`src/rtl/asip_pkg.sv`:
```
// Shared types and default constants for the vector ASIP pipeline sequencer.
package asip_pkg;

  localparam int REG_W_DEF     = 4;
  localparam int WB_DEPTH_DEF  = 3;
  localparam int FLUSH_CYC_DEF = 2;
  localparam int CNT_W_DEF     = 16;

  typedef struct packed {
    logic                 v;
    logic [REG_W_DEF-1:0] dst;
  } sb_entry_t;

  typedef enum logic [1:0] {
    RUN   = 2'd0,
    STALL = 2'd1,
    FLUSH = 2'd2
  } hz_state_e;

endpackage

```
`src/rtl/hazard_stall_ctrl_scoreboard.sv`:
```
// In-flight destination tracker: shift register of issued writes plus source match.
module hazard_scoreboard
  import asip_pkg::*;
#(
  parameter int REG_W    = REG_W_DEF,
  parameter int WB_DEPTH = WB_DEPTH_DEF
) (
  input  logic             clk,
  input  logic             rst,
  input  logic             ins,
  input  logic [REG_W-1:0] ins_dst,
  input  logic [REG_W-1:0] src_a,
  input  logic             src_a_used,
  input  logic [REG_W-1:0] src_b,
  input  logic             src_b_used,
  output logic             hit_a,
  output logic             hit_b
);

  sb_entry_t slot [WB_DEPTH];

  always_ff @(posedge clk) begin
    if (rst) begin
      for (int i = 0; i < WB_DEPTH; i++) slot[i] <= '0;
    end else begin
      slot[0] <= ins ? sb_entry_t'{v: 1'b1, dst: ins_dst} : '0;
      for (int i = 1; i < WB_DEPTH; i++) slot[i] <= slot[i-1];
    end
  end

  // The last slot writes back this cycle and the register file is write-first.
  always_comb begin
    hit_a = 1'b0;
    hit_b = 1'b0;
    for (int i = 0; i < WB_DEPTH - 1; i++) begin
      hit_a = hit_a | (src_a_used & slot[i].v & (slot[i].dst == src_a));
      hit_b = hit_b | (src_b_used & slot[i].v & (slot[i].dst == src_b));
    end
  end

endmodule

```
`src/rtl/hazard_stall_ctrl.sv`:
```
// Decode-side sequencer: RAW stalls, post-jump flush, execute bubbles, stall statistics.
//   state | meaning
//   RUN   | no hazard last cycle, instructions issue freely
//   STALL | decode held on a RAW hazard, re-evaluated every cycle
//   FLUSH | fetch/decode invalidated for FLUSH_CYC cycles after a jump
module hazard_stall_ctrl
  import asip_pkg::*;
#(
  parameter int REG_W     = REG_W_DEF,
  parameter int WB_DEPTH  = WB_DEPTH_DEF,
  parameter int FLUSH_CYC = FLUSH_CYC_DEF,
  parameter int CNT_W     = CNT_W_DEF
) (
  input  logic             clk,
  input  logic             rst,
  input  logic             dec_valid,
  input  logic [REG_W-1:0] dec_src_a,
  input  logic             dec_src_a_used,
  input  logic [REG_W-1:0] dec_src_b,
  input  logic             dec_src_b_used,
  input  logic [REG_W-1:0] dec_dst,
  input  logic             dec_wr_en,
  input  logic             dec_jump,
  output logic             stall_fd,
  output logic             bubble_ex,
  output logic             flush_fd,
  output logic [CNT_W-1:0] stall_cnt
);

  localparam int FC_W = $clog2(FLUSH_CYC + 1);

  hz_state_e       state;
  logic [FC_W-1:0] fcnt;
  logic            hit_a, hit_b;
  logic            in_flush, hazard, issue;

  assign in_flush = (state == FLUSH);
  assign hazard   = dec_valid & ~in_flush & (hit_a | hit_b);
  assign issue    = dec_valid & ~hazard & ~in_flush;

  hazard_scoreboard #(
    .REG_W   (REG_W),
    .WB_DEPTH(WB_DEPTH)
  ) u_sb (
    .clk       (clk),
    .rst       (rst),
    .ins       (issue & dec_wr_en),
    .ins_dst   (dec_dst),
    .src_a     (dec_src_a),
    .src_a_used(dec_src_a_used),
    .src_b     (dec_src_b),
    .src_b_used(dec_src_b_used),
    .hit_a     (hit_a),
    .hit_b     (hit_b)
  );

  always_ff @(posedge clk) begin
    if (rst) begin
      state     <= RUN;
      fcnt      <= '0;
      stall_cnt <= '0;
    end else begin
      if (hazard && (stall_cnt != {CNT_W{1'b1}})) stall_cnt <= stall_cnt + 1'b1;
      case (state)
        RUN, STALL: begin
          if (hazard) begin
            state <= STALL;
          end else if (issue && dec_jump) begin
            state <= FLUSH;
            fcnt  <= FC_W'(FLUSH_CYC - 1);
          end else begin
            state <= RUN;
          end
        end
        FLUSH: begin
          if (fcnt == '0) state <= RUN;
          else            fcnt  <= fcnt - 1'b1;
        end
        default: state <= RUN;
      endcase
    end
  end

  assign stall_fd  = hazard;
  assign bubble_ex = hazard | in_flush;
  assign flush_fd  = in_flush;

endmodule
```
`config.mk`:
```
export PLATFORM = asap7
export DESIGN_NAME = hazard_stall_ctrl
export DESIGN_NICKNAME = d
export VERILOG_FILES = /design/src/rtl/asip_pkg.sv /design/src/rtl/hazard_stall_ctrl_scoreboard.sv /design/src/rtl/hazard_stall_ctrl.sv
export SDC_FILE = /design/constraint.sdc
export NUM_CORES = 1
export LEC_CHECK = 0
export BUFFER_PORTS_ARGS = -buffer_cell BUFx4_ASAP7_75t_R
export CAP_MARGIN = 25
export CORE_ASPECT_RATIO = 0.9
export CORE_MARGIN = 1.5
export CORE_UTILIZATION = 44
export CORNER = WC
export DETAILED_ROUTE_END_ITERATION = 8
export PLACE_DENSITY = 0.68
export SLEW_MARGIN = 20
export SYNTH_ARGS = -nofsm -noshare
export SYNTH_HDL_FRONTEND = slang
export SYNTH_HIERARCHICAL = 1
export SYNTH_MINIMUM_KEEP_SIZE = 0
export SYNTH_SLANG_ARGS = --single-unit
```
`constraint.sdc`:
```
# times in ps, capacitances in fF
create_clock -name clk -period 690 [get_ports clk]
set_input_delay 138 -clock clk [delete_from_list [all_inputs] [get_ports clk]]
set_output_delay 138 -clock clk [all_outputs]
set_load 2 [all_outputs]
```
Yosys cells after proc, flatten, opt, wreduce, memory -nomap -nowiden
Memories as Yosys holds them, arrays and structs flattened.
Index checks and enable logic that the tools add are counted.

word-level totals
  flip-flop bits (word level) = 20
  memory bits (writable) = 15
  bits of input ports = 19
  output and inout port bits = 19
  word-level logic and storage cells = 61
  memories kept = 1

operators by class
  $add $sub $neg = 2
  eq/ne operators = 11
  muxes and demuxes = 15
  bitwise gates (word level) = 22
  reductions and logical operators = 7

memory list
  name       words  bits a word  rd ports  clocked after memory_dff  write ports  line                                RTL
  u_sb.slot  3      5            2         0                         3            hazard_stall_ctrl_scoreboard.sv:20  sb_entry_t slot [WB_DEPTH];

operators by type and width
  kind                                                   number
  two-way mux 5 bit                                      4
  adder 16 x 1 -> 16 bit, second input constant          1
  equality test 4 bit                                    4
  inequality test 16 bit, second input constant          1
  bitwise AND 1 bit                                      13
  two-way mux 2 bit                                      6
  case mux 2 bit (2 select lines)                        2
  OR 1 bit                                               7
  inequality test 2 bit, second input constant           3
  zero test 2 bit                                        2
  AND reduction 4 bit                                    1
  two-way mux 1 bit                                      3
  equality test 2 x 1 -> 1 bit, second input constant    1
  equality test 2 bit, second input constant             1
  logical AND 1 bit                                      2
  inequality test 2 x 1 -> 1 bit, second input constant  1
  inverter 1 bit                                         2
  nonzero test 2 bit                                     1
  OR reduction 2 bit                                     1
  subtractor 2 x 1 -> 2 bit, second input constant       1

Longest topological paths before layout
Gate-level depths: netlist of run 1.

  depth after elaboration = 12
  depth in mapped cells = 10
  mapped depth without buffers = 9

Cells and area by module
The synthesis of run 1 kept the hierarchy.

by module, submodules not included
  module             times used  cells an instance  area each (um^2)  seq. area each (um^2)
  hazard_stall_ctrl  1           120                15.119            5.832
  hazard_scoreboard  1           49                 7.436             2.916

Worst setup path before layout of run 1
No wires, ideal clock.

  path type = input to register
  start point = input dec_src_a[1]
  end point = register stall_cnt[2]
  library setup time = 8.5 ps
  data arrival time = 531.8 ps
  data required time = 681.5 ps
  slack = 149.8 ps
  stages on the path = 10
  buffers on the path = 1
  path through = XOR2x1 -> AND5x1 -> AO22x2 -> NOR2x1 -> AO211x2 -> INVx2 -> OA211x2 -> AO21x1 -> OA211x2 -> BUFx2

between the ends
  longest elaborated chain between the ends = 6
  elaborated cells on any way between the ends = 8
  those cells by class = eq/ne: 2; bitwise: 5; reduce/logical: 1

RTL lines
  element                 line                                RTL
  start: declaration      hazard_stall_ctrl.sv:17             input logic [REG_W-1:0] dec_src_a,
  equality test 4 bit     hazard_stall_ctrl_scoreboard.sv:36  hit_a = hit_a | (src_a_used & slot[i].v & (slot[i].dst == src_a));
  bitwise AND 1 bit       hazard_stall_ctrl_scoreboard.sv:36
  OR 1 bit *              hazard_stall_ctrl_scoreboard.sv:36
  via hit_a               hazard_stall_ctrl.sv:34             logic hit_a, hit_b;
  OR 1 bit *              hazard_stall_ctrl.sv:38             assign hazard = dec_valid & ~in_flush & (hit_a | hit_b);
  bitwise AND 1 bit *     hazard_stall_ctrl.sv:38
  via stall_fd            hazard_stall_ctrl.sv:24             output logic stall_fd,
  logical AND 1 bit *     hazard_stall_ctrl.sv:63             if (hazard && (stall_cnt != {CNT_W{1'b1}})) stall_cnt <= stall_cnt + 1'b1;
  end signal: assignment  hazard_stall_ctrl.sv:63
  end: declaration        hazard_stall_ctrl.sv:27             output logic [CNT_W-1:0] stall_cnt

The timed path passes the listed nets; every way through them passes the cells marked *.
A chain may end at the register's enable or synchronous reset.

==> flow_summary.json, run 1 <==
{
  "ff2ff_setup_slack_ps": 176,
  "period_share_pct": 87.8,
  "power.internal_uw": 58.7,
  "clockBufferDepth": 2,
  "synth_fp_nets": 188,
  "worst-path-max-fanout": 7,
  "netlist_area_um2": 22.6,
  "pwr-share-clk_pct": 35.6,
  "avgSynthCellArea_um2": 0.133,
  "cpMaxStageDelayCell": "DFFHQNx1",
  "routabilityCongestion": 0.500,
  "syn2layout_area_growth_pct": 23.7,
  "fillCellCount": 264,
  "sw_frac_of_total_pct": 22.4,
  "finalCriticalPeriod_ps": 606,
  "die-area_um2": 103,
  "end_kind": "primary output",
  "powerDensity_nw_per_um2": 2730,
  "io_buffers": 37,
  "num_antenna_cells": 0,
  "postCtsSetupRepairBufs": 0,
  "drt_wl_total_um": 424,
  "first_pass_iters": 2,
  "cts_tree": "built",
  "drt_iter0_drc": 40,
  "p_switching_uw": 17.1,
  "m2_length_um": 166,
  "dr_wl_m3_um": 197,
  "worstMarginPinSlew_ps": 132,
  "reg2reg_depth": 9,
  "async_flop_share_pct": 0,
  "crit_type": "register to primary output",
  "required_ps": 552,
  "slew_viol_final": 0,
  "antenna_left": 0,
  "final_common_cell": "BUFx4",
  "nNetsFinal": 225,
  "io_pins": 38,
  "via_count": 1562,
  "path_clk_slew_ps": 41,
  "grt_max_degree": 15,
  "tns_ps": 0,
  "synth.distinct_cells": 33,
  "ys.flop_type": "DFFHQNx1",
  "fmax_mhz": 1650,
  "path_cells": "XOR2x1 -> AND5x1 -> AO22x2 -> NOR2x1 -> AO211x2 -> INVx2 -> BUFx4",
  "clock-sinks": 30,
  "critPathBufInv": 2,
  "die_h_um": 9.79,
  "skew_ps": 8.35,
  "hpwl_um": 351,
  "crit_path_start_kind": "register",
  "clk_latency_ps": 75,
  "post_drt_wl_per_cell_um": 1.66,
  "power_frac_seq_pct": 54.6,
  "core_area_um2": 48.6,
  "yosys_warnings": 33,
  "cap_violations": 0,
  "holdCritPathClass": "register to register",
  "r2r-start": "u_sb/slot[0][3]",
  "synth_seq_cells": 30,
  "overflow": 0,
  "max_stage_delay_ps": 108,
  "fp-row-count": 24,
  "setup_viol": 0,
  "start_util_pct": 46.4,
  "reg2reg_to": "stall_cnt[8]",
  "cts_buffers": 5,
  "slew_headroom_pct": 58.7,
  "grt_pass1_vias": 1535,
  "drc": 0,
  "track_usage_pct": 5.25,
  "placed_cells": 247,
  "htree_levels": 2,
  "synthCells": 169,
  "ys_seq_area_share_pct": 38.8,
  "min_from": "u_sb/slot[0][4]",
  "status": "finished clean",
  "finalHoldViolations": 0,
  "hold_end": "u_sb/slot[0][9]",
  "vdd_drop_max_mv": 0.964,
  "m4WireLength_um": 40,
  "holdBufCountCts": 0,
  "die_w_um": 10.5,
  "power.leakage_uw": 0.384,
  "power.share.combinational_pct": 9.8,
  "grt_pass1_wl_um": 699,
  "cp_top_family": "flip-flops",
  "cts_resized": 0,
  "cts-root-buf": "BUFx2",
  "rsz0062_at_grt": "false",
  "min_path_cells": 1,
  "final_cell_mix": "BUFx4, DFFHQNx1, INVx1, NOR2x1, AND3x1",
  "finalNonFillerCells": 255,
  "viasPerCell": 6.13,
  "cp.arrival_ps": 468,
  "drive_gt1_share_pct": 41.1
}
[layout make-up]
type | instances | area, µm² | area share [%]
Timing Repair Buffer | 37 | 3.78 | 13.5
Clock buffer | 8 | 0.758 | 2.72
Sequential cell | 30 | 8.75 | 31.4
Tap cell | 48 | 1.40 | 5.02
Inverter | 26 | 1.17 | 4.18
Multi-Input combinational cell | 106 | 12.0 | 43.2
[power by group through the flow]
stage | logic (µW) | clock network [µW] | registers (µW)
after detailed placement | 7.48 | 0 | 43.3
after CTS | 7.50 | 27.5 | 41.6
after floorplan | 4.23 | 0 | 43.2
after global routing | 7.77 | 28.7 | 41.6
final | 7.46 | 27.1 | 41.6
after global placement | 7.37 | 0 | 43.3
[Yosys cell counts (5+ instances only)]
cell,n,area (µm²)
AND2x2,7,0.612
AND3x1,11,0.962
BUFx2,5,0.365
DFFHQNx1,30,8.75
INVx1,24,1.05
NAND2x1,5,0.437
NOR2x1,13,1.14
OA211x2,5,0.583
OR2x2,5,0.437
OR3x1,5,0.437
OR4x1,6,0.612
XNOR2x2,5,0.802
XOR2x1,5,0.875
XOR2x2,5,0.802
[how the worst max path moves through the flow]
| stage | endpoint | cells past startpoint | start | slack (ps) |
|---|---|---|---|---|
| after detailed placement | stall_fd | 8 | dec_src_b[2] | 103 |
| after CTS | stall_fd | 7 | u_sb/slot[0][8] | 80 |
| final | stall_fd | 7 | u_sb/slot[0][3] | 84 |
| after global routing | stall_fd | 7 | u_sb/slot[0][3] | 64 |
| after floorplan | stall_cnt[2] | 10 | dec_src_a[1] | 150 |
| after global placement | stall_fd | 8 | dec_src_b[2] | 109 |
[logic make-up after synthesis]
family / after synthesis / share of synthesized area, %
and+or+nand+nor: 64 / 27.1
DFF: 30 / 38.8
xor gates and xnor gates: 15 / 11.0
buffers and inverters: 33 / 7.82
AOI/OAI and AO/OA: 27 / 15.3
[per-layer routing]
| layer | GRT usage, % | share of wire (%) |
|---|---|---|
| M5 | 2.31 | 4.5 |
| M6 | 0 | 0 |
| M2 | 11.8 | 39 |
| M3 | 9.55 | 46 |
| M4 | 2.08 | 9.4 |
| M7 | 0 | 0 |
[registers in the layout (all words and copies together) (netlist names)]
name	cells
stall_cnt	16
u_sb/slot	10
fcnt	2
state	2
[metrics by stage]
stage	total power (µW)	util, %	hold WS, ps	setup WS (ps)	instance area [µm²]
4_1_cts	76.6	57.3	76.7	79.6	27.9
3_3_place_gp	50.7	55.8	80.5	109	27.1
3_5_place_dp	50.8	55.8	81.3	103	27.1
5_1_grt	78.1	57.3	79.5	63.8	27.9
2_1_floorplan	47.4	-	77.2	150	22.6
6_report	76.1	57.3	74.7	83.9	27.9
Note: power is estimated with default switching activity, not from simulation.
==> run 2: changes to the inputs <==
- REMOVE_ABC_BUFFERS: unset -> 1
==> run 2 against run 1 <==
Power is 3.7% higher. Clock-buffer cell count is 1 lower. Core utilization is 0.18 points higher. Clock power is 10% higher. Flip-flop and latch count stayed put. Combinational power hardly changed. Critical path type unchanged. Global-route usage is 0.081 points higher. Setup slack worse by 12 ps. Largest power group unchanged. Highest routed layer unchanged. Final cell count stayed put.
==> flow_summary.json, run 2 (same netlist as run 1, synthesis figures left out) <==
{
  "status": "finished clean",
  "fillCellCount": 252,
  "regMostFlops": "stall_cnt",
  "io_pins": 38,
  "final_common_cell": "BUFx4",
  "grt_pass1_wl_um": 711,
  "period_share_pct": 89.6,
  "die_w_um": 10.5,
  "final_cell_mix": "BUFx4, DFFHQNx1, INVx1, NOR2x1, AND3x1",
  "multi_input_area_um2": 12.0,
  "grt_max_degree": 15,
  "max_stage_delay_ps": 110,
  "drc": 0,
  "m4WireLength_um": 44,
  "clockBufferDepth": 2,
  "cp.arrival_ps": 480,
  "vdd_drop_max_mv": 0.692,
  "seqCellArea_um2": 8.75,
  "sw_frac_of_total_pct": 22.5,
  "cts_tree": "built",
  "m2_length_um": 164,
  "cts_resized": 0,
  "htree_levels": 2,
  "grt_pass1_vias": 1558,
  "post_drt_wl_per_cell_um": 1.70,
  "holdBufCountCts": 0,
  "dr_wl_m3_um": 207,
  "die-area_um2": 103,
  "clk_latency_ps": 75,
  "cts-root-buf": "BUFx2",
  "pwr-share-clk_pct": 37.9,
  "routabilityCongestion": 0.568,
  "viasPerCell": 6.07,
  "p_switching_uw": 17.8,
  "dr.max_layer_used": "M5",
  "finalHoldViolations": 0,
  "required_ps": 552,
  "cpMaxStageDelayCell": "DFFHQNx1",
  "finalCriticalPeriod_ps": 618,
  "first_pass_iters": 3,
  "hpwl_um": 353,
  "worstMarginPinSlew_ps": 141,
  "power.leakage_uw": 0.386,
  "path_cells": "XOR2x1 -> AND5x1 -> AO22x2 -> NOR2x1 -> AO211x2 -> INVx2 -> BUFx4",
  "postCtsSetupRepairBufs": 0,
  "powerDensity_nw_per_um2": 2820,
  "antenna_left": 0,
  "crit_path_start_kind": "register",
  "slew_viol_final": 0,
  "setup_viol": 0,
  "power.share.combinational_pct": 9.5,
  "fmax_mhz": 1620,
  "via_count": 1548,
  "slew_headroom_pct": 56.0,
  "die_h_um": 9.79,
  "tns_ps": 0,
  "drive_gt1_share_pct": 41.1,
  "largest_reg_flops": 16,
  "placed_cells": 247,
  "cap_violations": 0,
  "rsz0062_at_grt": "false",
  "finalNonFillerCells": 255,
  "skew_ps": 6.95,
  "hold_ws_ps": 80.0,
  "nNetsFinal": 225,
  "start_util_pct": 46.4,
  "holdCritPathClass": "register to register",
  "drt_iter0_drc": 37,
  "fin_total_pwr_uw": 78.9,
  "overflow": 0,
  "io_buffers": 37,
  "largestRegisters": "stall_cnt: 16 flops, u_sb/slot: 10 flops",
  "worst-path-max-fanout": 7,
  "fp-row-count": 24,
  "end_kind": "primary output",
  "core_area_um2": 48.6,
  "drt_wl_total_um": 434,
  "track_usage_pct": 5.33,
  "syn2layout_area_growth_pct": 24.0,
  "cts_buffers": 5,
  "power.internal_uw": 60.8,
  "crit_type": "register to primary output",
  "path_clk_slew_ps": 46,
  "power_frac_seq_pct": 52.6,
  "num_antenna_cells": 0,
  "clock-sinks": 30
}
==> run 2: changes by cell type in the layout (fill, tap and decap cells not counted) <==
cell | previous run | this run
BUFx10 | 1 | 2
INVx3 | 0 | 1
BUFx4f | 1 | 0
BUFx2 | 6 | 5
==> run 2: power groups by stage <==
stage,clock [µW],sequential [µW],combinational (µW)
6_report,29.9,41.5,7.49
3_5_place_dp,0,43.3,7.47
5_1_grt,31.6,41.6,7.79
2_1_floorplan,0,43.2,3.64
3_3_place_gp,0,43.3,7.40
4_1_cts,30.0,41.5,7.51
==> run 2: final timing paths <==
| check | slack (ps) | cells past startpoint | to | startpoint |
|---|---|---|---|---|
| min | 80 | 1 | u_sb/slot[0][9] | u_sb/slot[0][4] |
| min reg2reg | 80 | 1 | u_sb/slot[0][9] | u_sb/slot[0][4] |
| max reg2reg | 167 | 9 | stall_cnt[9] | u_sb/slot[0][3] |
| max | 72 | 7 | stall_fd | u_sb/slot[0][3] |
==> run 2: worst max-delay path, delay by kind of cell (launching register included) <==
kind / cells / cell delay, ps
DFF: 1 / 110
AOI/OAI and AO/OA: 2 / 88
and+or+nand+nor: 2 / 87
buffers and inverters: 2 / 75
xor gates and xnor gates: 1 / 43
==> run 2: area by class of cell <==
type | count | share of cell area (%)
Multi-Input combinational cell | 106 | 43.0
Inverter | 26 | 4.17
Timing Repair Buffer | 37 | 13.5
Tap cell | 48 | 5.00
Clock buffer | 7 | 2.76
Sequential cell | 30 | 31.3
Clock inverter | 1 | 0.261
==> run 2: per-stage QoR <==
step	util [%]	area, µm²	worst slack [ps]
detailed placement	55.8	27.1	93.9
finish	57.5	28.0	71.8
floorplan	-	22.0	170
global placement	55.8	27.1	102
global route	57.5	28.0	54.4
CTS	57.5	28.0	68.6
==> run 2: per-layer routing <==
| layer | up-vias | GRT usage (%) |
|---|---|---|
| M6 | 0 | 0 |
| M4 | 31 | 2.78 |
| M2 | 804 | 10.9 |
| M5 | 0 | 2.11 |
| M7 | - | 0 |
| M1 | 636 | - |
| M3 | 77 | 10.2 |
